The PDK used here is ASAP7 with modified .lib files: the timing, capacitance and power values were changed, while the .lef, .gds and wire RC files are unchanged. All results below are for the modified .lib, and differ from what the original PDK gives.

### config.mk
export PLATFORM = asap7
export DESIGN_NAME = subtrator8bits_serial_flat
export DESIGN_NICKNAME = d
export VERILOG_FILES = /design/src/rtl/subtrator8bits_serial_if.sv /design/src/rtl/subtrator8bits_serial.sv /design/src/flat_wrapper.sv
export SDC_FILE = /design/constraint.sdc
export NUM_CORES = 1
export LEC_CHECK = 0
export BC_NLDM_LIB_FILES = /design/modified/asap7sc7p5t_AO_RVT_FF_nldm_211120.lib /design/modified/asap7sc7p5t_INVBUF_RVT_FF_nldm_220122.lib /design/modified/asap7sc7p5t_OA_RVT_FF_nldm_211120.lib /design/modified/asap7sc7p5t_SIMPLE_RVT_FF_nldm_211120.lib /design/modified/asap7sc7p5t_SEQ_RVT_FF_nldm_220123.lib
export BUFFER_PORTS_ARGS = -buffer_cell BUFx2_ASAP7_75t_R
export CAP_MARGIN = 20
export CORE_MARGIN = 1.5
export CORE_UTILIZATION = 29
export CORNER = BC
export CTS_BUF_LIST = BUFx8_ASAP7_75t_R
export DETAILED_ROUTE_END_ITERATION = 8
export PLACE_DENSITY = 0.45
export SYNTH_ARGS = -nofsm -noshare
export SYNTH_HDL_FRONTEND = slang
export SYNTH_SLANG_ARGS = --single-unit
### constraint.sdc
# times in ps, capacitances in fF
create_clock -name clk -period 405 [get_ports clk]
set_clock_uncertainty 20 [all_clocks]
set_input_delay 20.25 -clock clk [delete_from_list [all_inputs] [get_ports clk]]
set_output_delay 20.25 -clock clk [all_outputs]
set_load 1 [all_outputs]
### src/rtl/subtrator8bits_serial_if.sv
// Handshake and operand/result bundle for the bit-serial 8-bit subtractor.
// master: the requester that issues inicio/a/b; slave: the subtractor itself.
interface subtrator8bits_serial_if;
    logic       inicio;
    logic [7:0] a;
    logic [7:0] b;
    logic       ocupado;
    logic       pronto;
    logic [7:0] diferenca;
    logic       f;
    logic       emprestimo;

    modport master (
        output inicio,
        output a,
        output b,
        input  ocupado,
        input  pronto,
        input  diferenca,
        input  f,
        input  emprestimo
    );

    modport slave (
        input  inicio,
        input  a,
        input  b,
        output ocupado,
        output pronto,
        output diferenca,
        output f,
        output emprestimo
    );
endinterface

### src/rtl/subtrator8bits_serial.sv
// Bit-serial 8-bit two's-complement subtractor: diferenca = a - b, one bit per
// clock, LSB first, with an inicio/pronto handshake. Reports signed overflow (f)
// and unsigned borrow (emprestimo). Results change only at completion.
// Optional build macro SUBTRATOR_SATURA_EN: saturate diferenca on signed overflow
// (8'h7F for positive overflow, 8'h80 for negative); f/emprestimo unaffected.
module subtrator8bits_serial (
    input  logic                          clk,
    input  logic                          rst_n,
    subtrator8bits_serial_if.slave        bus
);

    typedef enum logic [1:0] {
        OCIOSO  = 2'd0,
        CALCULA = 2'd1,
        FIM     = 2'd2
    } estado_t;

    // One full-subtractor bit: returns {borrow_out, difference}.
    function automatic logic [1:0] sub_bit(input logic ai, input logic bi, input logic bin);
        logic d;
        logic bout;
        d    = ai ^ bi ^ bin;
        bout = (~ai & bi) | (~(ai ^ bi) & bin);
        return {bout, d};
    endfunction

    estado_t    estado_r;
    estado_t    prox_s;

    logic [7:0] a_sr_r;
    logic [7:0] b_sr_r;
    logic [7:0] res_sr_r;
    logic [2:0] cnt_r;
    logic       br_r;

    logic       ocupado_r;
    logic       pronto_r;
    logic [7:0] diferenca_r;
    logic       f_r;
    logic       emprestimo_r;

    logic       carrega_s;
    logic       desloca_s;
    logic       ultimo_s;
    logic [1:0] bit_s;
    logic [7:0] res_full_s;
    logic       ovf_s;
    logic [7:0] res_final_s;

    // Current-bit datapath: the operand shift registers always present bit i at [0].
    always_comb begin
        bit_s      = sub_bit(a_sr_r[0], b_sr_r[0], br_r);
        res_full_s = {bit_s[0], res_sr_r[7:1]};
        // On the last bit a_sr_r[0]/b_sr_r[0] hold the captured sign bits a7/b7.
        ovf_s      = (a_sr_r[0] != b_sr_r[0]) & (bit_s[0] != a_sr_r[0]);
`ifdef SUBTRATOR_SATURA_EN
        if (ovf_s) begin
            res_final_s = a_sr_r[0] ? 8'h80 : 8'h7F;
        end else begin
            res_final_s = res_full_s;
        end
`else
        res_final_s = res_full_s;
`endif
    end

    // Next-state logic and per-state datapath controls.
    always_comb begin
        prox_s    = estado_r;
        carrega_s = 1'b0;
        desloca_s = 1'b0;
        ultimo_s  = 1'b0;
        case (estado_r)
            OCIOSO: begin
                if (bus.inicio) begin
                    carrega_s = 1'b1;
                    prox_s    = CALCULA;
                end else begin
                    prox_s    = OCIOSO;
                end
            end
            CALCULA: begin
                desloca_s = 1'b1;
                if (cnt_r == 3'd7) begin
                    ultimo_s = 1'b1;
                    prox_s   = FIM;
                end else begin
                    prox_s   = CALCULA;
                end
            end
            FIM: begin
                prox_s = OCIOSO;
            end
            default: begin
                prox_s = OCIOSO;
            end
        endcase
    end

    // State register plus Moore status flags derived from the next state.
    always_ff @(posedge clk or negedge rst_n) begin
        if (!rst_n) begin
            estado_r  <= OCIOSO;
            ocupado_r <= 1'b0;
            pronto_r  <= 1'b0;
        end else begin
            estado_r  <= prox_s;
            ocupado_r <= (prox_s == CALCULA);
            pronto_r  <= (prox_s == FIM);
        end
    end

    // Operand capture, serial shift/borrow chain and result registers.
    always_ff @(posedge clk or negedge rst_n) begin
        if (!rst_n) begin
            a_sr_r       <= 8'h00;
            b_sr_r       <= 8'h00;
            res_sr_r     <= 8'h00;
            cnt_r        <= 3'd0;
            br_r         <= 1'b0;
            diferenca_r  <= 8'h00;
            f_r          <= 1'b0;
            emprestimo_r <= 1'b0;
        end else if (carrega_s) begin
            a_sr_r <= bus.a;
            b_sr_r <= bus.b;
            cnt_r  <= 3'd0;
            br_r   <= 1'b0;
        end else if (desloca_s) begin
            a_sr_r   <= {1'b0, a_sr_r[7:1]};
            b_sr_r   <= {1'b0, b_sr_r[7:1]};
            res_sr_r <= res_full_s;
            cnt_r    <= cnt_r + 3'd1;
            br_r     <= bit_s[1];
            if (ultimo_s) begin
                diferenca_r  <= res_final_s;
                f_r          <= ovf_s;
                emprestimo_r <= bit_s[1];
            end
        end
    end

    assign bus.ocupado    = ocupado_r;
    assign bus.pronto     = pronto_r;
    assign bus.diferenca  = diferenca_r;
    assign bus.f          = f_r;
    assign bus.emprestimo = emprestimo_r;

endmodule
### src/flat_wrapper.sv
// flat-port wrapper written by rule: the top's interface ports become plain ports
module subtrator8bits_serial_flat 
  (clk, rst_n, bus_inicio, bus_a, bus_b, bus_ocupado, bus_pronto, bus_diferenca, bus_f, bus_emprestimo);
  subtrator8bits_serial_if bus_i ();
  input  logic clk;
  input  logic rst_n;
  input wire logic [$bits(bus_i.inicio)-1:0] bus_inicio;
  input wire logic [$bits(bus_i.a)-1:0] bus_a;
  input wire logic [$bits(bus_i.b)-1:0] bus_b;
  output wire logic [$bits(bus_i.ocupado)-1:0] bus_ocupado;
  output wire logic [$bits(bus_i.pronto)-1:0] bus_pronto;
  output wire logic [$bits(bus_i.diferenca)-1:0] bus_diferenca;
  output wire logic [$bits(bus_i.f)-1:0] bus_f;
  output wire logic [$bits(bus_i.emprestimo)-1:0] bus_emprestimo;
  assign bus_i.inicio = bus_inicio;
  assign bus_i.a = bus_a;
  assign bus_i.b = bus_b;
  assign bus_ocupado = bus_i.ocupado;
  assign bus_pronto = bus_i.pronto;
  assign bus_diferenca = bus_i.diferenca;
  assign bus_f = bus_i.f;
  assign bus_emprestimo = bus_i.emprestimo;
  subtrator8bits_serial u_core (.clk(clk), .rst_n(rst_n), .bus(bus_i));
endmodule
### asap7_excerpts/config.mk
# Some lines of asap7/config.mk
# The design's config.mk overrides what is set with ?=.
export DONT_USE_CELLS          = *x1p*_ASAP7* *xp*_ASAP7*
export DONT_USE_CELLS          += SDF* ICG*
export PLACE_DENSITY ?= 0.60
export MIN_ROUTING_LAYER       ?= M2
export MIN_CLK_ROUTING_LAYER   ?= M4
export MAX_ROUTING_LAYER       ?= M7
### asap7_excerpts/tech.lef
# Some lines of asap7/lef/asap7_tech_1x_201209.lef
LAYER M1
  TYPE ROUTING ;
  DIRECTION VERTICAL ;
  PITCH 0.036 ;
  WIDTH 0.018 ;
END M1
LAYER M2
  TYPE ROUTING ;
  DIRECTION HORIZONTAL ;
  WIDTH 0.018 ;
  PITCH 0.045 0.036 ;
END M2
LAYER M3
  TYPE ROUTING ;
  DIRECTION VERTICAL ;
  PITCH 0.036 ;
  WIDTH 0.018 ;
END M3
LAYER M4
  TYPE ROUTING ;
  DIRECTION HORIZONTAL ;
  PITCH 0.048 ;
  WIDTH 0.024 ;
END M4
LAYER M5
  TYPE ROUTING ;
  DIRECTION VERTICAL ;
  PITCH 0.048 ;
  WIDTH 0.024 ;
END M5
LAYER M6
  TYPE ROUTING ;
  DIRECTION HORIZONTAL ;
  PITCH 0.064 ;
  WIDTH 0.032 ;
END M6
LAYER M7
  TYPE ROUTING ;
  DIRECTION VERTICAL ;
  PITCH 0.064 ;
  WIDTH 0.032 ;
  TYPE ROUTING ;
  DIRECTION VERTICAL ;
END M7
# Some lines of asap7/lef/asap7sc7p5t_28_R_1x_220121a.lef
SITE asap7sc7p5t
  CLASS CORE ;
  SIZE 0.054 BY 0.270 ;
END asap7sc7p5t
### asap7_excerpts/setRC.tcl
# Some lines of asap7/setRC.tcl
# Resistance in kohm and capacitance in fF, per um of wire. Final timing uses extracted values instead.
set_layer_rc -layer M2 -resistance 4.62311E-02 -capacitance 1.84542E-01
set_layer_rc -layer M3 -resistance 3.63251E-02 -capacitance 1.53955E-01
set_layer_rc -layer M4 -resistance 2.03083E-02 -capacitance 1.89434E-01
set_layer_rc -layer M5 -resistance 1.93005E-02 -capacitance 1.71593E-01
set_layer_rc -layer M6 -resistance 1.18619E-02 -capacitance 1.76146E-01
set_layer_rc -layer M7 -resistance 1.25311E-02 -capacitance 1.47030E-01
set_wire_rc -signal -resistance 3.23151E-02 -capacitance 1.73323E-01
set_wire_rc -clock -resistance 5.13971E-02 -capacitance 1.44549E-01
### asap7_excerpts/modified/cells.lib
/* modified .lib (not the original values) */
/* An excerpt, not the whole library; the values are the modified ones that the flow read. It holds,
   for a selection of cell families, the type with the most total area after synthesis (run 1). It
   also covers part of the worst setup path after synthesis (run 1). Some of that path's arcs have
   their delay table, with only the index points near the path's slews and loads. The other tables
   are samples, cut to their first index points. Units and nominal conditions, the same in each
   file, are given once. Other cells, attributes and tables are omitted. */
/* /design/modified/asap7sc7p5t_AO_RVT_FF_nldm_211120.lib (modified) */
library (asap7sc7p5t_AO_RVT_FF_nldm_211120) {
  delay_model : table_lookup;
  capacitive_load_unit (1,ff);
  leakage_power_unit : "1pW";
  time_unit : "1ps";
  voltage_unit : "1V";
  input_threshold_pct_fall : 50;
  input_threshold_pct_rise : 50;
  nom_voltage : 0.77;
  output_threshold_pct_fall : 50;
  output_threshold_pct_rise : 50;
  slew_lower_threshold_pct_fall : 10;
  slew_lower_threshold_pct_rise : 10;
  slew_upper_threshold_pct_fall : 90;
  slew_upper_threshold_pct_rise : 90;
  lu_table_template (delay_template_7x7_x1) {
    variable_1 : input_net_transition;
    variable_2 : total_output_net_capacitance;
  }
  power_lut_template (power_template_7x7_x1) {
    variable_1 : input_transition_time;
    variable_2 : total_output_net_capacitance;
  }
  cell (AO21x1_ASAP7_75t_R) {
    area : 0.08748;
    pin (Y) {
      direction : output;
      function : "(A1 * A2) + (B)";
      timing () {
        related_pin : "A2";
        timing_sense : positive_unate;
        timing_type : combinational;
        cell_rise (delay_template_7x7_x1) {
          index_1 ("20, 40");
          index_2 ("0.72, 1.44, 2.88");
          values ( \
            "25.5093, 29.2258, 35.7853", \
            "29.8283, 33.5235, 40.1808" \
          );
        }
      }
    }
    pin (A1) {
      direction : input;
      capacitance : 0.595208;
    }
    pin (A2) {
      direction : input;
      capacitance : 0.608806;
    }
    pin (B) {
      direction : input;
      capacitance : 0.609084;
    }
  }
  cell (AO31x2_ASAP7_75t_R) {
    area : 0.23328;
    leakage_power () {
      value : 107.717;
    }
    pin (Y) {
      direction : output;
      function : "(A1 * A2 * A3) + (B)";
      internal_power () {
        related_pin : "B";
        when : "(!A1 * !A2 * !A3)";
        rise_power (power_template_7x7_x1) {
          index_1 ("5, 10, 20");
          index_2 ("1.44, 2.88, 5.76");
          values ( \
            "0.202539, 0.214893, 0.227884", \
            "0.188947, 0.199307, 0.212387", \
            "0.179024, 0.185274, 0.19186" \
          );
        }
      }
    }
    pin (A1) {
      direction : input;
      capacitance : 1.18715;
    }
    pin (A2) {
      direction : input;
      capacitance : 1.11136;
    }
    pin (A3) {
      direction : input;
      capacitance : 1.1017;
    }
    pin (B) {
      direction : input;
      capacitance : 0.956132;
    }
  }
}
/* /design/modified/asap7sc7p5t_INVBUF_RVT_FF_nldm_220122.lib (modified) */
library (asap7sc7p5t_INVBUF_RVT_FF_nldm_211120) {
  lu_table_template (delay_template_7x7_x1) {
    variable_1 : input_net_transition;
    variable_2 : total_output_net_capacitance;
  }
  power_lut_template (power_template_7x7_x1) {
    variable_1 : input_transition_time;
    variable_2 : total_output_net_capacitance;
  }
  cell (BUFx2_ASAP7_75t_R) {
    area : 0.0729;
    leakage_power () {
      value : 58.2757;
    }
    pin (Y) {
      direction : output;
      function : "A";
      timing () {
        related_pin : "A";
        timing_sense : positive_unate;
        timing_type : combinational;
        cell_fall (delay_template_7x7_x1) {
          index_1 ("20, 40");
          index_2 ("2.88, 5.76, 11.52, 23.04");
          values ( \
            "29.9577, 35.5274, 45.667, 65.4623", \
            "37.1371, 42.8967, 53.1695, 72.9901" \
          );
        }
      }
    }
    pin (A) {
      direction : input;
      capacitance : 0.68091;
    }
  }
  cell (BUFx3_ASAP7_75t_R) {
    area : 0.08748;
    pin (Y) {
      direction : output;
      function : "A";
      timing () {
        related_pin : "A";
        timing_sense : positive_unate;
        timing_type : combinational;
        cell_fall (delay_template_7x7_x1) {
          index_1 ("20, 40");
          index_2 ("2.88, 5.76, 11.52, 23.04");
          values ( \
            "27.1675, 31.1581, 38.2323, 51.5838", \
            "34.0944, 38.262, 45.4755, 58.8903" \
          );
        }
      }
    }
    pin (A) {
      direction : input;
      capacitance : 0.818345;
    }
  }
  cell (INVx1_ASAP7_75t_R) {
    area : 0.04374;
    leakage_power () {
      value : 25.1145;
    }
    pin (Y) {
      direction : output;
      function : "!A";
      timing () {
        related_pin : "A";
        timing_sense : negative_unate;
        timing_type : combinational;
        cell_rise (delay_template_7x7_x1) {
          index_1 ("5, 10, 20");
          index_2 ("0.72, 1.44, 2.88");
          values ( \
            "6.07471, 8.38454, 12.9075", \
            "7.80342, 10.3514, 14.8541", \
            "10.2499, 13.6344, 18.9677" \
          );
        }
      }
      internal_power () {
        related_pin : "A";
        rise_power (power_template_7x7_x1) {
          index_1 ("5, 10");
          index_2 ("0.72, 1.44, 2.88");
          values ( \
            "0.16392, 0.168822, 0.172845", \
            "0.157827, 0.160777, 0.163763" \
          );
        }
      }
    }
    pin (A) {
      direction : input;
      capacitance : 0.676879;
    }
  }
}
/* /design/modified/asap7sc7p5t_OA_RVT_FF_nldm_211120.lib (modified) */
library (asap7sc7p5t_OA_RVT_FF_nldm_211120) {
  lu_table_template (delay_template_7x7_x1) {
    variable_1 : input_net_transition;
    variable_2 : total_output_net_capacitance;
  }
  cell (OA211x2_ASAP7_75t_R) {
    area : 0.11664;
    leakage_power () {
      value : 71.4155;
    }
    pin (Y) {
      direction : output;
      function : "(A1 * B * C) + (A2 * B * C)";
      timing () {
        related_pin : "A1";
        timing_sense : positive_unate;
        timing_type : combinational;
        cell_rise (delay_template_7x7_x1) {
          index_1 ("5, 10");
          index_2 ("1.44, 2.88");
          values ( \
            "30.0065, 34.4774", \
            "32.207, 36.5296" \
          );
        }
      }
    }
    pin (A1) {
      direction : input;
      capacitance : 0.530343;
    }
    pin (A2) {
      direction : input;
      capacitance : 0.559011;
    }
    pin (B) {
      direction : input;
      capacitance : 0.428277;
    }
    pin (C) {
      direction : input;
      capacitance : 0.438316;
    }
  }
}
/* /design/modified/asap7sc7p5t_SIMPLE_RVT_FF_nldm_211120.lib (modified) */
library (asap7sc7p5t_SIMPLE_RVT_FF_nldm_250407) {
  lu_table_template (delay_template_7x7) {
    variable_1 : input_net_transition;
    variable_2 : total_output_net_capacitance;
  }
  cell (AND2x4_ASAP7_75t_R) {
    area : 0.1458;
    cell_leakage_power : 184.611;
    leakage_power () {
      value : 184.611;
    }
    pin (Y) {
      direction : output;
      function : "(A * B)";
      timing () {
        related_pin : "A";
        timing_sense : positive_unate;
        timing_type : combinational;
        cell_rise (delay_template_7x7) {
          index_1 ("5, 10, 20");
          index_2 ("2.88, 5.76");
          values ( \
            "22.7962, 26.8187", \
            "24.3654, 28.3888", \
            "27.105, 31.1521" \
          );
        }
      }
    }
    pin (A) {
      direction : input;
      capacitance : 1.08316;
    }
    pin (B) {
      direction : input;
      capacitance : 1.04381;
    }
  }
  cell (FAx1_ASAP7_75t_R) {
    area : 0.20412;
    cell_leakage_power : 168.699;
    leakage_power () {
      value : 168.699;
    }
    pin (CON) {
      direction : output;
      function : "(!A * !B) + (!A * !CI) + (!B * !CI)";
      timing () {
        related_pin : "A";
        timing_sense : negative_unate;
        timing_type : combinational;
        cell_rise (delay_template_7x7) {
          index_1 ("5, 10, 20");
          index_2 ("0.72, 1.44");
          values ( \
            "13.6247, 17.2912", \
            "14.9384, 18.6172", \
            "17.3415, 21.0201" \
          );
        }
      }
    }
    pin (SN) {
      direction : output;
      function : "(A * B * !CI) + (A * !B * CI) + (!A * B * CI) + (!A * !B * !CI)";
    }
    pin (A) {
      direction : input;
      capacitance : 2.24761;
    }
    pin (B) {
      direction : input;
      capacitance : 2.46618;
    }
    pin (CI) {
      direction : input;
      capacitance : 1.81642;
    }
  }
  cell (NAND2x2_ASAP7_75t_R) {
    area : 0.1458;
    pin (Y) {
      direction : output;
      function : "(!A) + (!B)";
      timing () {
        related_pin : "B";
        timing_sense : negative_unate;
        timing_type : combinational;
        cell_rise (delay_template_7x7) {
          index_1 ("10, 20, 40, 80");
          index_2 ("5.76, 11.52, 23.04");
          values ( \
            "15.4567, 24.0216, 40.9002", \
            "19.1598, 27.753, 44.6762", \
            "25.2431, 35.315, 52.3202", \
            "33.9605, 47.1962, 67.4851" \
          );
        }
      }
    }
    pin (A) {
      direction : input;
      capacitance : 1.70026;
    }
    pin (B) {
      direction : input;
      capacitance : 1.79963;
    }
  }
  cell (NAND3x1_ASAP7_75t_R) {
    area : 0.16038;
    cell_leakage_power : 68.7727;
    leakage_power () {
      value : 68.7727;
    }
    pin (Y) {
      direction : output;
      function : "(!A) + (!B) + (!C)";
    }
    pin (A) {
      direction : input;
      capacitance : 1.15075;
    }
    pin (B) {
      direction : input;
      capacitance : 1.11939;
    }
    pin (C) {
      direction : input;
      capacitance : 1.08006;
    }
  }
  cell (NOR3x1_ASAP7_75t_R) {
    area : 0.16038;
    cell_leakage_power : 35.8802;
    leakage_power () {
      value : 35.8802;
    }
    pin (Y) {
      direction : output;
      function : "(!A * !B * !C)";
      timing () {
        related_pin : "A";
        timing_sense : negative_unate;
        timing_type : combinational;
        cell_rise (delay_template_7x7) {
          index_1 ("5, 10, 20");
          index_2 ("0.72, 1.44");
          values ( \
            "7.13852, 9.33485", \
            "8.58834, 10.8141", \
            "10.4201, 13.35" \
          );
        }
      }
    }
    pin (A) {
      direction : input;
      capacitance : 1.50699;
    }
    pin (B) {
      direction : input;
      capacitance : 1.46631;
    }
    pin (C) {
      direction : input;
      capacitance : 1.42506;
    }
  }
  cell (OR3x1_ASAP7_75t_R) {
    area : 0.08748;
    cell_leakage_power : 42.956;
    leakage_power () {
      value : 42.956;
    }
    pin (Y) {
      direction : output;
      function : "(A) + (B) + (C)";
      timing () {
        related_pin : "A";
        timing_sense : positive_unate;
        timing_type : combinational;
        cell_rise (delay_template_7x7) {
          index_1 ("5, 10");
          index_2 ("0.72, 1.44, 2.88");
          values ( \
            "11.4834, 13.876, 18.3607", \
            "13.101, 15.4967, 19.99" \
          );
        }
      }
    }
    pin (A) {
      direction : input;
      capacitance : 0.719065;
    }
    pin (B) {
      direction : input;
      capacitance : 0.674506;
    }
    pin (C) {
      direction : input;
      capacitance : 0.710895;
    }
  }
  cell (TIEHIx1_ASAP7_75t_R) {
    area : 0.04374;
    cell_leakage_power : 0.518908;
    leakage_power () {
      value : 0.518908;
    }
    pin (H) {
      direction : output;
      function : "1";
    }
  }
}
/* /design/modified/asap7sc7p5t_SEQ_RVT_FF_nldm_220123.lib (modified) */
library (asap7sc7p5t_SEQ_RVT_FF_nldm_220123) {
  lu_table_template (delay_template_7x7) {
    variable_1 : input_net_transition;
    variable_2 : total_output_net_capacitance;
  }
  power_lut_template (passive_power_template_7x1) {
    variable_1 : input_transition_time;
  }
  cell (DFFASRHQNx1_ASAP7_75t_R) {
    area : 0.37908;
    leakage_power () {
      value : 110.589;
    }
    pin (QN) {
      direction : output;
      function : "IQN";
      timing () {
        related_pin : "CLK";
        timing_sense : non_unate;
        timing_type : rising_edge;
        cell_fall (delay_template_7x7) {
          index_1 ("5, 10");
          index_2 ("2.88, 5.76, 11.52");
          values ( \
            "56.1079, 67.6679, 86.3108", \
            "57.9534, 69.5099, 88.1521" \
          );
        }
      }
    }
    pin (CLK) {
      direction : input;
      capacitance : 0.543404;
      internal_power () {
        when : "(!D * !RESETN * !SETN * !QN)";
        rise_power (passive_power_template_7x1) {
          index_1 ("5, 10");
          values ( \
            "0.270945, 0.267025" \
          );
        }
      }
    }
    pin (D) {
      direction : input;
      capacitance : 0.673303;
    }
    pin (RESETN) {
      direction : input;
      capacitance : 0.867142;
    }
    pin (SETN) {
      direction : input;
      capacitance : 1.25762;
    }
    ff (IQN,IQNN) {
      clear : "!SETN";
      clocked_on : "CLK";
      next_state : "!D";
      preset : "!RESETN";
    }
  }
}
(results with the modified .lib)
Yosys cells after proc, flatten, opt, wreduce, memory -nomap -nowiden
Index checks and enable logic that the tools add are counted.

word-level totals
  output and inout bits = 12
  register bits after elaboration = 42
  logic and storage cells = 47
  bits of input ports = 19

cells by class
  eq/ne operators = 6
  reduce and logical (&&, ||, !) cells = 4
  muxes and demuxes = 16
  add/sub/neg operators = 1
  bitwise operators = 9

operators with widths
  kind                                                              count
  8-bit 2-to-1 mux                                                  4
  1-bit 2-to-1 mux                                                  8
  3-bit 2-to-1 mux                                                  2
  2-bit by 1-bit == test with 1-bit output (second input constant)  2
  2-bit case mux with 2 select lines                                1
  3-bit by 1-bit adder with 3-bit output (second input constant)    1
  1-bit AND                                                         3
  3-bit == test (second input constant)                             1
  1-bit NOT                                                         3
  3-bit AND reduction                                               1
  2-bit == test (second input constant)                             1
  2-bit zero test                                                   1
  2-bit 2-to-1 mux                                                  1
  1-bit != test                                                     2
  2-bit AND reduction                                               1
  2-bit nonzero test                                                1
  1-bit bitwise XOR                                                 2
  1-bit OR                                                          1

Depth between registers and ports, before layout
Gate-level depths: netlist (run 1).

  word-level depth = 6
  gate-level depth with buffers = 6

Least setup slack after synthesis (run 1)
Ideal clock, no wire load.

  kind = register -> register
  from = reg u_core.estado_r[1]
  to = reg u_core.res_sr_r[7]
  arrival = 194.7 ps
  path buffers = 2
  period minus slack after synthesis = 233.0 ps
  stages on the path, launching flop included = 5
  slack = 172.0 ps
  cell sequence = DFFASRHQNx1 > BUFx3 > BUFx2 > NAND2x2 > AO21x1

between the ends
  longest elaborated chain between the ends = 4
  elaborated cells between the ends (all ways) = 6
  those cells by class = eq/ne: 1; mux: 2; bitwise: 1; reduce/logical: 2

RTL lines
  what                             line                          source
  start, declared                  subtrator8bits_serial.sv:27   estado_t estado_r;
  start signal, assigned           subtrator8bits_serial.sv:107  estado_r <= prox_s;
  2-bit zero test                  subtrator8bits_serial.sv:73   case (estado_r)
  1-bit 2-to-1 mux                 subtrator8bits_serial.sv:73
  1-bit NOT (no line)              n/a
  2-bit AND reduction (no line) *  n/a
  end signal, assigned             subtrator8bits_serial.sv:132  res_sr_r <= res_full_s;
  end, declared                    subtrator8bits_serial.sv:32   logic [7:0] res_sr_r;

Every way passes the cells marked *; elsewhere a longest branch is shown, timed or not.
A chain may end at the register's enable or synchronous reset.

Worst setup path after layout (run 1)
  from = reg u_core.estado_r[1]
  to = reg u_core.f_r, in the netlist u_core.bus.f

between the ends
  longest elaborated chain between the ends = 4
  elaborated cells between the ends (all ways) = 7
  those cells by class = eq/ne: 1; mux: 3; bitwise: 1; reduce/logical: 2

RTL lines
  what                             line                          source
  2-bit zero test                  subtrator8bits_serial.sv:73
  1-bit 2-to-1 mux                 subtrator8bits_serial.sv:73
  1-bit NOT (no line)              n/a
  3-bit AND reduction (no line) *  n/a
  end signal, assigned             subtrator8bits_serial.sv:137  f_r <= ovf_s;
  end, declared                    subtrator8bits_serial.sv:39   logic f_r;

Marks and branches as above.

Cells and area after synthesis (run 1), for the excerpt's cell types
cells by type
  cell type         count  area (um^2)
  DFFASRHQNx1       39     14.784
  AO31x2            13     3.033
  AO21x1            20     1.750
  INVx1             32     1.400
  AND2x4            7      1.021
  OR3x1             11     0.962
  BUFx2             7      0.510
  BUFx3             4      0.350
  OA211x2           3      0.350
  FAx1              1      0.204
  NAND3x1           1      0.160
  NOR3x1            1      0.160
  NAND2x2           1      0.146
  TIEHIx1           1      0.044
  other types (17)  56     6.284
  total             197    31.157

Slew, load and delay along the worst setup path after synthesis (run 1)
Ideal clock, no wire load.

start of the path
  kind = register -> register
  launch clock arrival = 0.0 ps

arc by arc
  cell type    pins       edges         slew at the input (ps)  load capacitance (fF)  arc delay (ps)  arrival at the output (ps)
  DFFASRHQNx1  CLK -> QN  rise -> fall  0.0                     4.18                   59.5            59.5
  BUFx3        A -> Y     fall -> fall  39.6                    6.36                   38.9            98.3
  BUFx2        A -> Y     fall -> fall  21.6                    7.24                   38.7            137.1
  NAND2x2      B -> Y     fall -> rise  30.9                    9.40                   28.4            165.5
  AO21x1       A2 -> Y    rise -> rise  38.3                    0.67                   29.2            194.7

at the end point
  arrival = 194.7 ps
  required time = 366.7 ps
  slack = 172.0 ps

(results with the modified .lib)
==> summary.txt, run 1 <==
outcome - finished, violations left
violated checks - hold timing
Final Slew Violations - 0
non-filler instance count after layout - 363
number of storage elements in the synthesis netlist - 39
number of nets still failing antenna checks after routing - 0
critical path data required time - 427 ps
worst relative slew slack - 0.382
leading cell types in the layout, fill and taps excluded - BUFx2_ASAP7_75t_R, DFFASRHQNx1_ASAP7_75t_R, TIEHIx1_ASAP7_75t_R, INVx1_ASAP7_75t_R, AO21x1_ASAP7_75t_R
clock period minus worst slack - 326 ps
final non-filler cell area - 39.0 sq um
final critical-path setup slack - 78.7 ps
maximum clock frequency - 3060 MHz
worst slew pin tran - 198 ps
placed cell area - 35.9 sq um
final-report hold violation count - 2
Final #Nets - 308
First DRT Iteration DRCs - 49
Final Util - 0.379
share of the yosys chip area belonging to registers - 0.474
period utilization - 0.806
Worst Hold Slack - -1.14 ps
# Max-Cap Violations - 0
Initial Utilization - 0.302
post-detail-place hpwl - 398 um
beginning of the worst register-to-register path - u_core.estado_r[1]
router iterations before antenna repair - 3
most common cell after layout, fill and taps aside - BUFx2_ASAP7_75t_R
Worst setup EP type - flip-flop
power density over the cells - 19400 mW/mm^2
number of buffers added on ports - 30
Max stage delay on crit path - 99 ps
die boundary width - 13.4 um
standard-cell row count - 37
simple-gate area share of the yosys netlist - 0.167
layout cell share with drive strength beyond 1 - 0.356
global route overflow - 0
Max clock buf depth - 2
leakage power - 13.2 nW
netlist area before placement - 31.2 sq um
post-detailed-route DRC marker count - 0
CTS buffer count - 5
dominant register cell in the synthesized netlist - DFFASRHQNx1_ASAP7_75t_R
fraction of synthesis flops using an asynchronous set or reset pin - 1.00
critical path, cell by cell - INVx2 > OR5x1 > OA31x2
startpoint kind of the worst setup timing path - flip-flop
overall die area - 179 sq um
Setup Buffers After CTS - 0
Global Route Usage Sum - 0.0409
Post-Place Worst Slack - 79.0 ps
clock tree root buffer cell - BUFx8_ASAP7_75t_R
post-CTS sizing - 0
Final Routed Wirelength - 569 um
post-route setup TNS - 0 ps
Buf/Inv on CP - 1
synthesized instance count - 197
antenna diode count - 0
data arrival time of the critical path - 348 ps
overall die height - 13.4 um
core area - 103 sq um
post-synthesis cell type count - 31
compound-gate portion of the synthesized area - 0.252
number of clock sinks - 39
peak fanout along the critical path - 18
top-level I/O count - 31
gp weighted congestion - 0.494
category of the critical setup timing path - reg2reg
R2R cell count - 3
worst min-delay path class - in2async
count of placed standard cells including taps - 327
maximum number of pins on one net before global-route repair - 40
first-pass GRT wire length - 951 um
combinational family with the most area after synthesis - compound AO/OA/AOI/OAI gates
top cell family by delay on the critical path - flip-flops
Vias per Instance - 5.69
CTS tree - done
share of the synthesized netlist area taken by xor and xnor gates - 0
final setup violating endpoints - 0
FF-to-FF setup slack - 79 ps
worst voltage drop across the vdd grid - 3.64 mV
RSZ-0062 raised after global routing - false
worst reg2reg endpoint - u_core.bus.f
share of synthesized cell area in full adder, half adder and majority cells - 0.00655
insertion delay to the later sink of the worst-skew pair - 56 ps
average wire per standard cell - 1.57 um
number of H-tree branching levels - 2
slowest stage cell on the critical path - DFFASRHQNx1_ASAP7_75t_R
YS warnings - 1
mean instance size in the synthesized netlist - 0.158 sq um
vias in the first global route - 2007
clock transition at the registers of the reported paths - 20 ps
detailed-route via count - 2067
Worst Setup SP - u_core.estado_r[1]
Area growth, synth to finish - 25.3%
==> logic make-up after synthesis <==
family,after synthesis
simple gates,49
fa+ha+maj,1
other cells,1
flops,39
compound gates,58
buf+inv,49
==> flip-flops by register name, summed over array words and instances (netlist names) <==
| name | cells |
|---|---|
| u_core.bus.emprestimo | 1 |
| u_core.bus.diferenca | 8 |
| u_core.estado_r | 1 |
| u_core.bus.ocupado | 1 |
| u_core.a_sr_r | 8 |
| u_core.bus.f | 1 |
| u_core.res_sr_r | 7 |
| u_core.b_sr_r | 8 |
| u_core.br_r | 1 |
| u_core.cnt_r | 3 |
==> cell usage after synthesis, types with 3 or more instances <==
master                    n  area [sq um]
OR3x1_ASAP7_75t_R        11         0.962
INVx1_ASAP7_75t_R        32          1.40
BUFx2_ASAP7_75t_R         7         0.510
OA211x2_ASAP7_75t_R       3         0.350
AO32x1_ASAP7_75t_R        3         0.350
DFFASRHQNx1_ASAP7_75t_R  39          14.8
AND4x1_ASAP7_75t_R       10          1.02
AOI21x1_ASAP7_75t_R      14          1.63
AO21x1_ASAP7_75t_R       20          1.75
AND3x1_ASAP7_75t_R       11         0.962
AO31x2_ASAP7_75t_R       13          3.03
AND2x2_ASAP7_75t_R        4         0.350
BUFx6f_ASAP7_75t_R        3         0.437
BUFx3_ASAP7_75t_R         4         0.350
AND2x4_ASAP7_75t_R        7          1.02
==> final cells by class <==
type                    count  area [sq um]
multi-input cells         108          13.2
fillers                   532          64.0
clock buffers               5         0.875
tie cells                  39          1.71
repair buffers             61          4.49
clock inverters             3         0.248
well taps                  74          2.16
inverters                  34          1.53
flip-flops and latches     39          14.8
==> worst max-delay path by stage <==
stage,endpoint,slack (ps),depth (start not counted)
after global routing,u_core.bus.f,68,3
after global placement,u_core.bus.f,81,3
final,u_core.bus.f,79,3
after floorplan,u_core.res_sr_r[7],172,4
after CTS,u_core.bus.f,77,3
after detailed placement,u_core.bus.f,79,3
==> metrics by stage <==
stage,hold WS [ps],total power [W]
finish,-1.14,0.000758
global route,1.25,0.000793
CTS,0.0302,0.000765
detailed placement,28.8,0.000651
global placement,28.1,0.000650
floorplan,-20.0,0.000611
==> worst reg2reg max path: cells and delay by family, from the launching register on <==
kind	cells	stage delay, ps
compound gates	1	62
buf+inv	1	58
flops	1	99
simple gates	1	73
==> routing by layer <==
layer,wire [um],GRT usage,vias to the layer above
M1,-,-,812
M2,246,0.0916,1162
M3,266,0.0789,70
M4,34,0.0146,23
M5,23,0.0150,0
M6,0,0,0
M7,0,0,-
==> power by group <==
| part | total [W] | internal (W) | switching, W |
|---|---|---|---|
| Sequential | 0.000257 | 0.000202 | 0.0000548 |
| Combinational | 0.000394 | 0.000211 | 0.000184 |
| Clock | 0.000107 | 0.0000477 | 0.0000589 |
==> timing repair <==
item                                    4_1_cts  5_1_grt
hold buffers                                 27        1
endpoints found under the setup margin        0        0
hold endpoints to repair                     56        1
Power figures use the tool's default switching activity.
==> run 2, diff against run 1 <==
clock period = 330 ps   (was 405 ps; I/O delays follow)
(results with the modified .lib)
==> summary.txt, run 2 (synthesis gave the netlist of run 1 again) <==
outcome - finished clean
Worst setup EP type - flip-flop
period utilization - 0.911
Sequential Power Share - 0.333
Max clock buf depth - 2
Post-Place Worst Slack - 31.5 ps
vias in the first global route - 2003
worst relative slew slack - 0.380
routed length on M3 - 277 um
highest metal used - M5
worst min-delay path class - in2reg
overall die height - 13.4 um
die boundary width - 13.4 um
number of buffers added on ports - 30
global route overflow - 0
worst voltage drop across the vdd grid - 4.67 mV
leakage power - 13.4 nW
clock network fraction of design power - 0.137
number of H-tree branching levels - 2
average wire per standard cell - 1.55 um
count of hold-fix buffers inserted at cts - 37
detailed-route via count - 2075
number of clock sinks - 39
Final Slew Violations - 0
final-report hold violation count - 0
First DRT Iteration DRCs - 63
sum of routed wire segments on M2 - 243 um
first-pass GRT wire length - 966 um
data arrival time of the critical path - 321 ps
Initial Utilization - 0.302
post-detailed-route DRC marker count - 0
Area growth, synth to finish - 27.3%
standard-cell row count - 37
CTS tree - done
number of filler instances in the final layout - 549
CTS buffer count - 5
overall die area - 179 sq um
Final Routed Wirelength - 578 um
# Max-Cap Violations - 0
router iterations before antenna repair - 3
Sw Share - 0.391
post-route setup TNS - 0 ps
Cell Int Power - 0.000571 W
final setup violating endpoints - 0
top-level I/O count - 31
gp weighted congestion - 0.493
post-detail-place hpwl - 389 um
critical path data required time - 350 ps
Setup Buffers After CTS - 0
antenna diode count - 0
DR WL M4 - 33 um
worst slew pin tran - 198 ps
leading cell types in the layout, fill and taps excluded - BUFx2_ASAP7_75t_R, DFFASRHQNx1_ASAP7_75t_R, TIEHIx1_ASAP7_75t_R, INVx1_ASAP7_75t_R, AO21x1_ASAP7_75t_R
proportion of power drawn by combinational gates - 0.530
Final Util - 0.385
most common cell after layout, fill and taps aside - BUFx2_ASAP7_75t_R
Final #Nets - 317
startpoint kind of the worst setup timing path - flip-flop
maximum number of pins on one net before global-route repair - 39
clock tree root buffer cell - BUFx8_ASAP7_75t_R
insertion delay to the later sink of the worst-skew pair - 57 ps
number of nets still failing antenna checks after routing - 0
power density over the cells - 23600 mW/mm^2
Worst Hold Slack - 0.908 ps
clock period minus worst slack - 301 ps
peak fanout along the critical path - 16
final critical-path setup slack - 29.3 ps
layout cell share with drive strength beyond 1 - 0.376
Global Route Usage Sum - 0.0415
core area - 103 sq um
RSZ-0062 raised after global routing - false
Vias per Instance - 5.58
maximum clock frequency - 3330 MHz
category of the critical setup timing path - reg2reg
clock transition at the registers of the reported paths - 20 ps
NetSw - 0.000366 W
post-CTS sizing - 0
## run 2: cell types whose count changed in the layout (fill, tap and decap cells not counted)
cell	change
BUFx2_ASAP7_75t_R	+9
INVx3_ASAP7_75t_R	+1
INVx5_ASAP7_75t_R	-1
## run 2: stage by stage
step	total power (W)	cell area (sq um)	instances
after detailed placement	0.000798	35.9	327
final	0.000937	39.7	372
after global placement	0.000797	35.9	327
after floorplan	0.000749	32.8	235
after global routing	0.000978	39.7	372
after CTS	0.000945	39.7	372
## run 2: path summary, 6_finish.rpt
check / start / slack (ps) / depth (start not counted) / endpoint
max: u_core.estado_r[1] / 29 / 3 / u_core.bus.f
min: bus_a[7] / 0.9 / 4 / u_core.a_sr_r[7]
max reg2reg: u_core.estado_r[1] / 29 / 3 / u_core.bus.f
min reg2reg: u_core.res_sr_r[1] / 32 / 1 / u_core.res_sr_r[1]
max in group asynchronous: rst_n / 193 / 4 / u_core.b_sr_r[7]
min in group asynchronous: rst_n / 13 / 3 / u_core.b_sr_r[5]
## run 2: per-layer routing
layer | vias to the layer above | GRT usage
M7 | - | 0
M6 | 0 | 0
M5 | 0 | 0.0150
M4 | 22 | 0.0131
M3 | 80 | 0.0800
M2 | 1143 | 0.0950
M1 | 830 | -
## run 2: final cells by class
| class | instances | area [sq um] | share of cell area |
|---|---|---|---|
| Timing Repair Buffer | 70 | 5.15 | 0.130 |
| Tap cell | 74 | 2.16 | 0.0544 |
| Sequential cell | 39 | 14.8 | 0.373 |
| Multi-Input combinational cell | 108 | 13.2 | 0.334 |
| Clock buffer | 5 | 0.875 | 0.0221 |
| Tie cell | 39 | 1.71 | 0.0430 |
| Inverter | 34 | 1.53 | 0.0386 |
| Clock inverter | 3 | 0.219 | 0.00551 |
## run 2: power groups by stage
stage                     registers, W  logic [W]  clock network, W
after detailed placement      0.000317   0.000480                 0
after floorplan               0.000304   0.000445                 0
after global placement        0.000317   0.000480                 0
final                         0.000312   0.000497          0.000128
after global routing          0.000319   0.000524          0.000135
after CTS                     0.000313   0.000501          0.000131
## run 2: worst max-delay path: stages, from the launching register on
cell and delay, ps:
DFFASRHQNx1_ASAP7_75t_R 82, INVx2_ASAP7_75t_R 47, OR5x1_ASAP7_75t_R 71, OA31x2_ASAP7_75t_R 62
==> run 3, diff against run 2 <==
clock period = 286 ps   (was 330 ps; I/O delays follow)
(results with the modified .lib)
==> summary.txt, run 3 (synthesis gave the netlist of run 1 again) <==
router iterations before antenna repair - 3
Sequential Power Share - 0.328
beginning of the worst register-to-register path - u_core.estado_r[1]
Max stage delay on crit path - 71 ps
Global Route Usage Sum - 0.0427
data arrival time of the critical path - 295 ps
clock transition at the registers of the reported paths - 18 ps
post-route setup TNS - 0 ps
number of clock sinks - 39
die boundary width - 13.4 um
most common cell after layout, fill and taps aside - BUFx2_ASAP7_75t_R
top-level I/O count - 31
category of the critical setup timing path - reg2reg
final setup violating endpoints - 0
Worst setup EP type - flip-flop
First DRT Iteration DRCs - 91
RSZ-0062 raised after global routing - false
# Max-Cap Violations - 0
final-report hold violation count - 0
clock period minus worst slack - 264 ps
FF-to-FF setup slack - 22 ps
critical path data required time - 317 ps
period utilization - 0.925
CTS buffer count - 5
Worst Hold Slack - 1.45 ps
Hold Startpoint - bus_a[0]
average wire per standard cell - 1.59 um
maximum number of pins on one net before global-route repair - 39
post-detailed-route DRC marker count - 0
Cell Int Power - 0.000667 W
clock tree root buffer cell - BUFx8_ASAP7_75t_R
gp weighted congestion - 0.485
R2R cell count - 3
overall die height - 13.4 um
Setup Buffers After CTS - 0
worst min-delay path class - in2reg
leading cell types in the layout, fill and taps excluded - BUFx2_ASAP7_75t_R, DFFASRHQNx1_ASAP7_75t_R, TIEHIx1_ASAP7_75t_R, INVx1_ASAP7_75t_R, AO21x1_ASAP7_75t_R
NetSw - 0.000421 W
placed cell area - 36.1 sq um
layout cell share with drive strength beyond 1 - 0.384
global route overflow - 0
detailed-route via count - 2110
core area - 103 sq um
worst voltage drop across the vdd grid - 5.11 mV
Final Routed Wirelength - 599 um
Final #Nets - 321
Buf/Inv on CP - 1
Final Slew Violations - 0
leakage power - 13.8 nW
Final Util - 0.389
first-pass GRT wire length - 998 um
CTS tree - done
proportion of power drawn by combinational gates - 0.528
antenna diode count - 0
Vias per Instance - 5.61
hold-critical path depth - 4
worst slew pin tran - 188 ps
final non-filler cell area - 40.1 sq um
peak fanout along the critical path - 32
maximum clock frequency - 3780 MHz
critical path, cell by cell - BUFx3 > OA211x2 > OA22x2
post-detail-place hpwl - 400 um
outcome - finished clean
slowest stage cell on the critical path - OA211x2_ASAP7_75t_R
standard-cell row count - 37
number of buffers added on ports - 30
Initial Utilization - 0.302
overall die area - 179 sq um
capture endpoint of the worst hold path - u_core.a_sr_r[0]
Max clock buf depth - 2
startpoint kind of the worst setup timing path - flip-flop
insertion delay to the later sink of the worst-skew pair - 56 ps
Sw Share - 0.387
Total Power - 0.00109 W
power density over the cells - 27100 mW/mm^2
worst relative slew slack - 0.412
worst reg2reg endpoint - u_core.cnt_r[1]
clock network fraction of design power - 0.143
number of H-tree branching levels - 2
vias in the first global route - 2068
Area growth, synth to finish - 28.7%
number of nets still failing antenna checks after routing - 0
top cell family by delay on the critical path - compound AO/OA/AOI/OAI gates
[run 3: cell types whose count changed in the layout (fill, tap and decap cells not counted)]
cell | previous run | this run
BUFx8_ASAP7_75t_R | 5 | 6
BUFx2_ASAP7_75t_R | 67 | 68
BUFx3_ASAP7_75t_R | 3 | 6
INVx3_ASAP7_75t_R | 4 | 3
[run 3: layout make-up]
cell class | instances | area [sq um]
fillers | 538 | 62.9
flip-flops and latches | 39 | 14.8
repair buffers | 74 | 5.48
inverters | 34 | 1.53
clock inverters | 2 | 0.146
clock buffers | 6 | 1.05
tie cells | 39 | 1.71
well taps | 74 | 2.16
multi-input cells | 108 | 13.2
[run 3: how the worst max path moves through the flow]
stage	start	to	slack [ps]	cells past startpoint
after global placement	u_core.estado_r[1]	u_core.cnt_r[1]	30	3
after global routing	u_core.estado_r[1]	u_core.cnt_r[1]	16	3
after floorplan	u_core.estado_r[1]	u_core.res_sr_r[7]	53	4
after detailed placement	u_core.estado_r[1]	u_core.cnt_r[1]	29	3
final	u_core.estado_r[1]	u_core.cnt_r[1]	22	3
after CTS	u_core.bus.ocupado	u_core.b_sr_r[6]	25	4
[run 3: through the flow]
stage	cells	setup WS, ps
2_1_floorplan	235	53.0
3_3_place_gp	330	30.0
3_5_place_dp	330	28.8
4_1_cts	376	24.8
5_1_grt	376	15.6
6_report	376	21.6
[run 3: tightest hold or removal path, delay by kind of cell]
family / cells / cell delay [ps]
AO/OA/AOI/OAI: 2 / 44
buffers and inverters: 2 / 34
[run 3: what timing repair did]
item | CTS | global route
endpoints found under the hold margin | 55 | 0
resized for setup | 0 | 0
hold buffers | 38 | 0
[run 3: per-layer routing]
layer  track usage  routed length (um)  vias up  share of wire
M1               -                   -      838              -
M4          0.0135                  35       24          0.058
M5          0.0139                  23        0          0.038
M3          0.0825                 282       85           0.47
M7               0                   0        -              0
M6               0                   0        0              0
M2          0.0984                 257     1163           0.43
[run 3: power groups by stage]
| stage | sequential [W] | combinational, W | clock [W] |
|---|---|---|---|
| CTS | 0.000358 | 0.000580 | 0.000160 |
| global placement | 0.000363 | 0.000559 | 0 |
| detailed placement | 0.000363 | 0.000561 | 0 |
| finish | 0.000357 | 0.000575 | 0.000156 |
| global route | 0.000365 | 0.000606 | 0.000164 |
| floorplan | 0.000351 | 0.000513 | 0 |
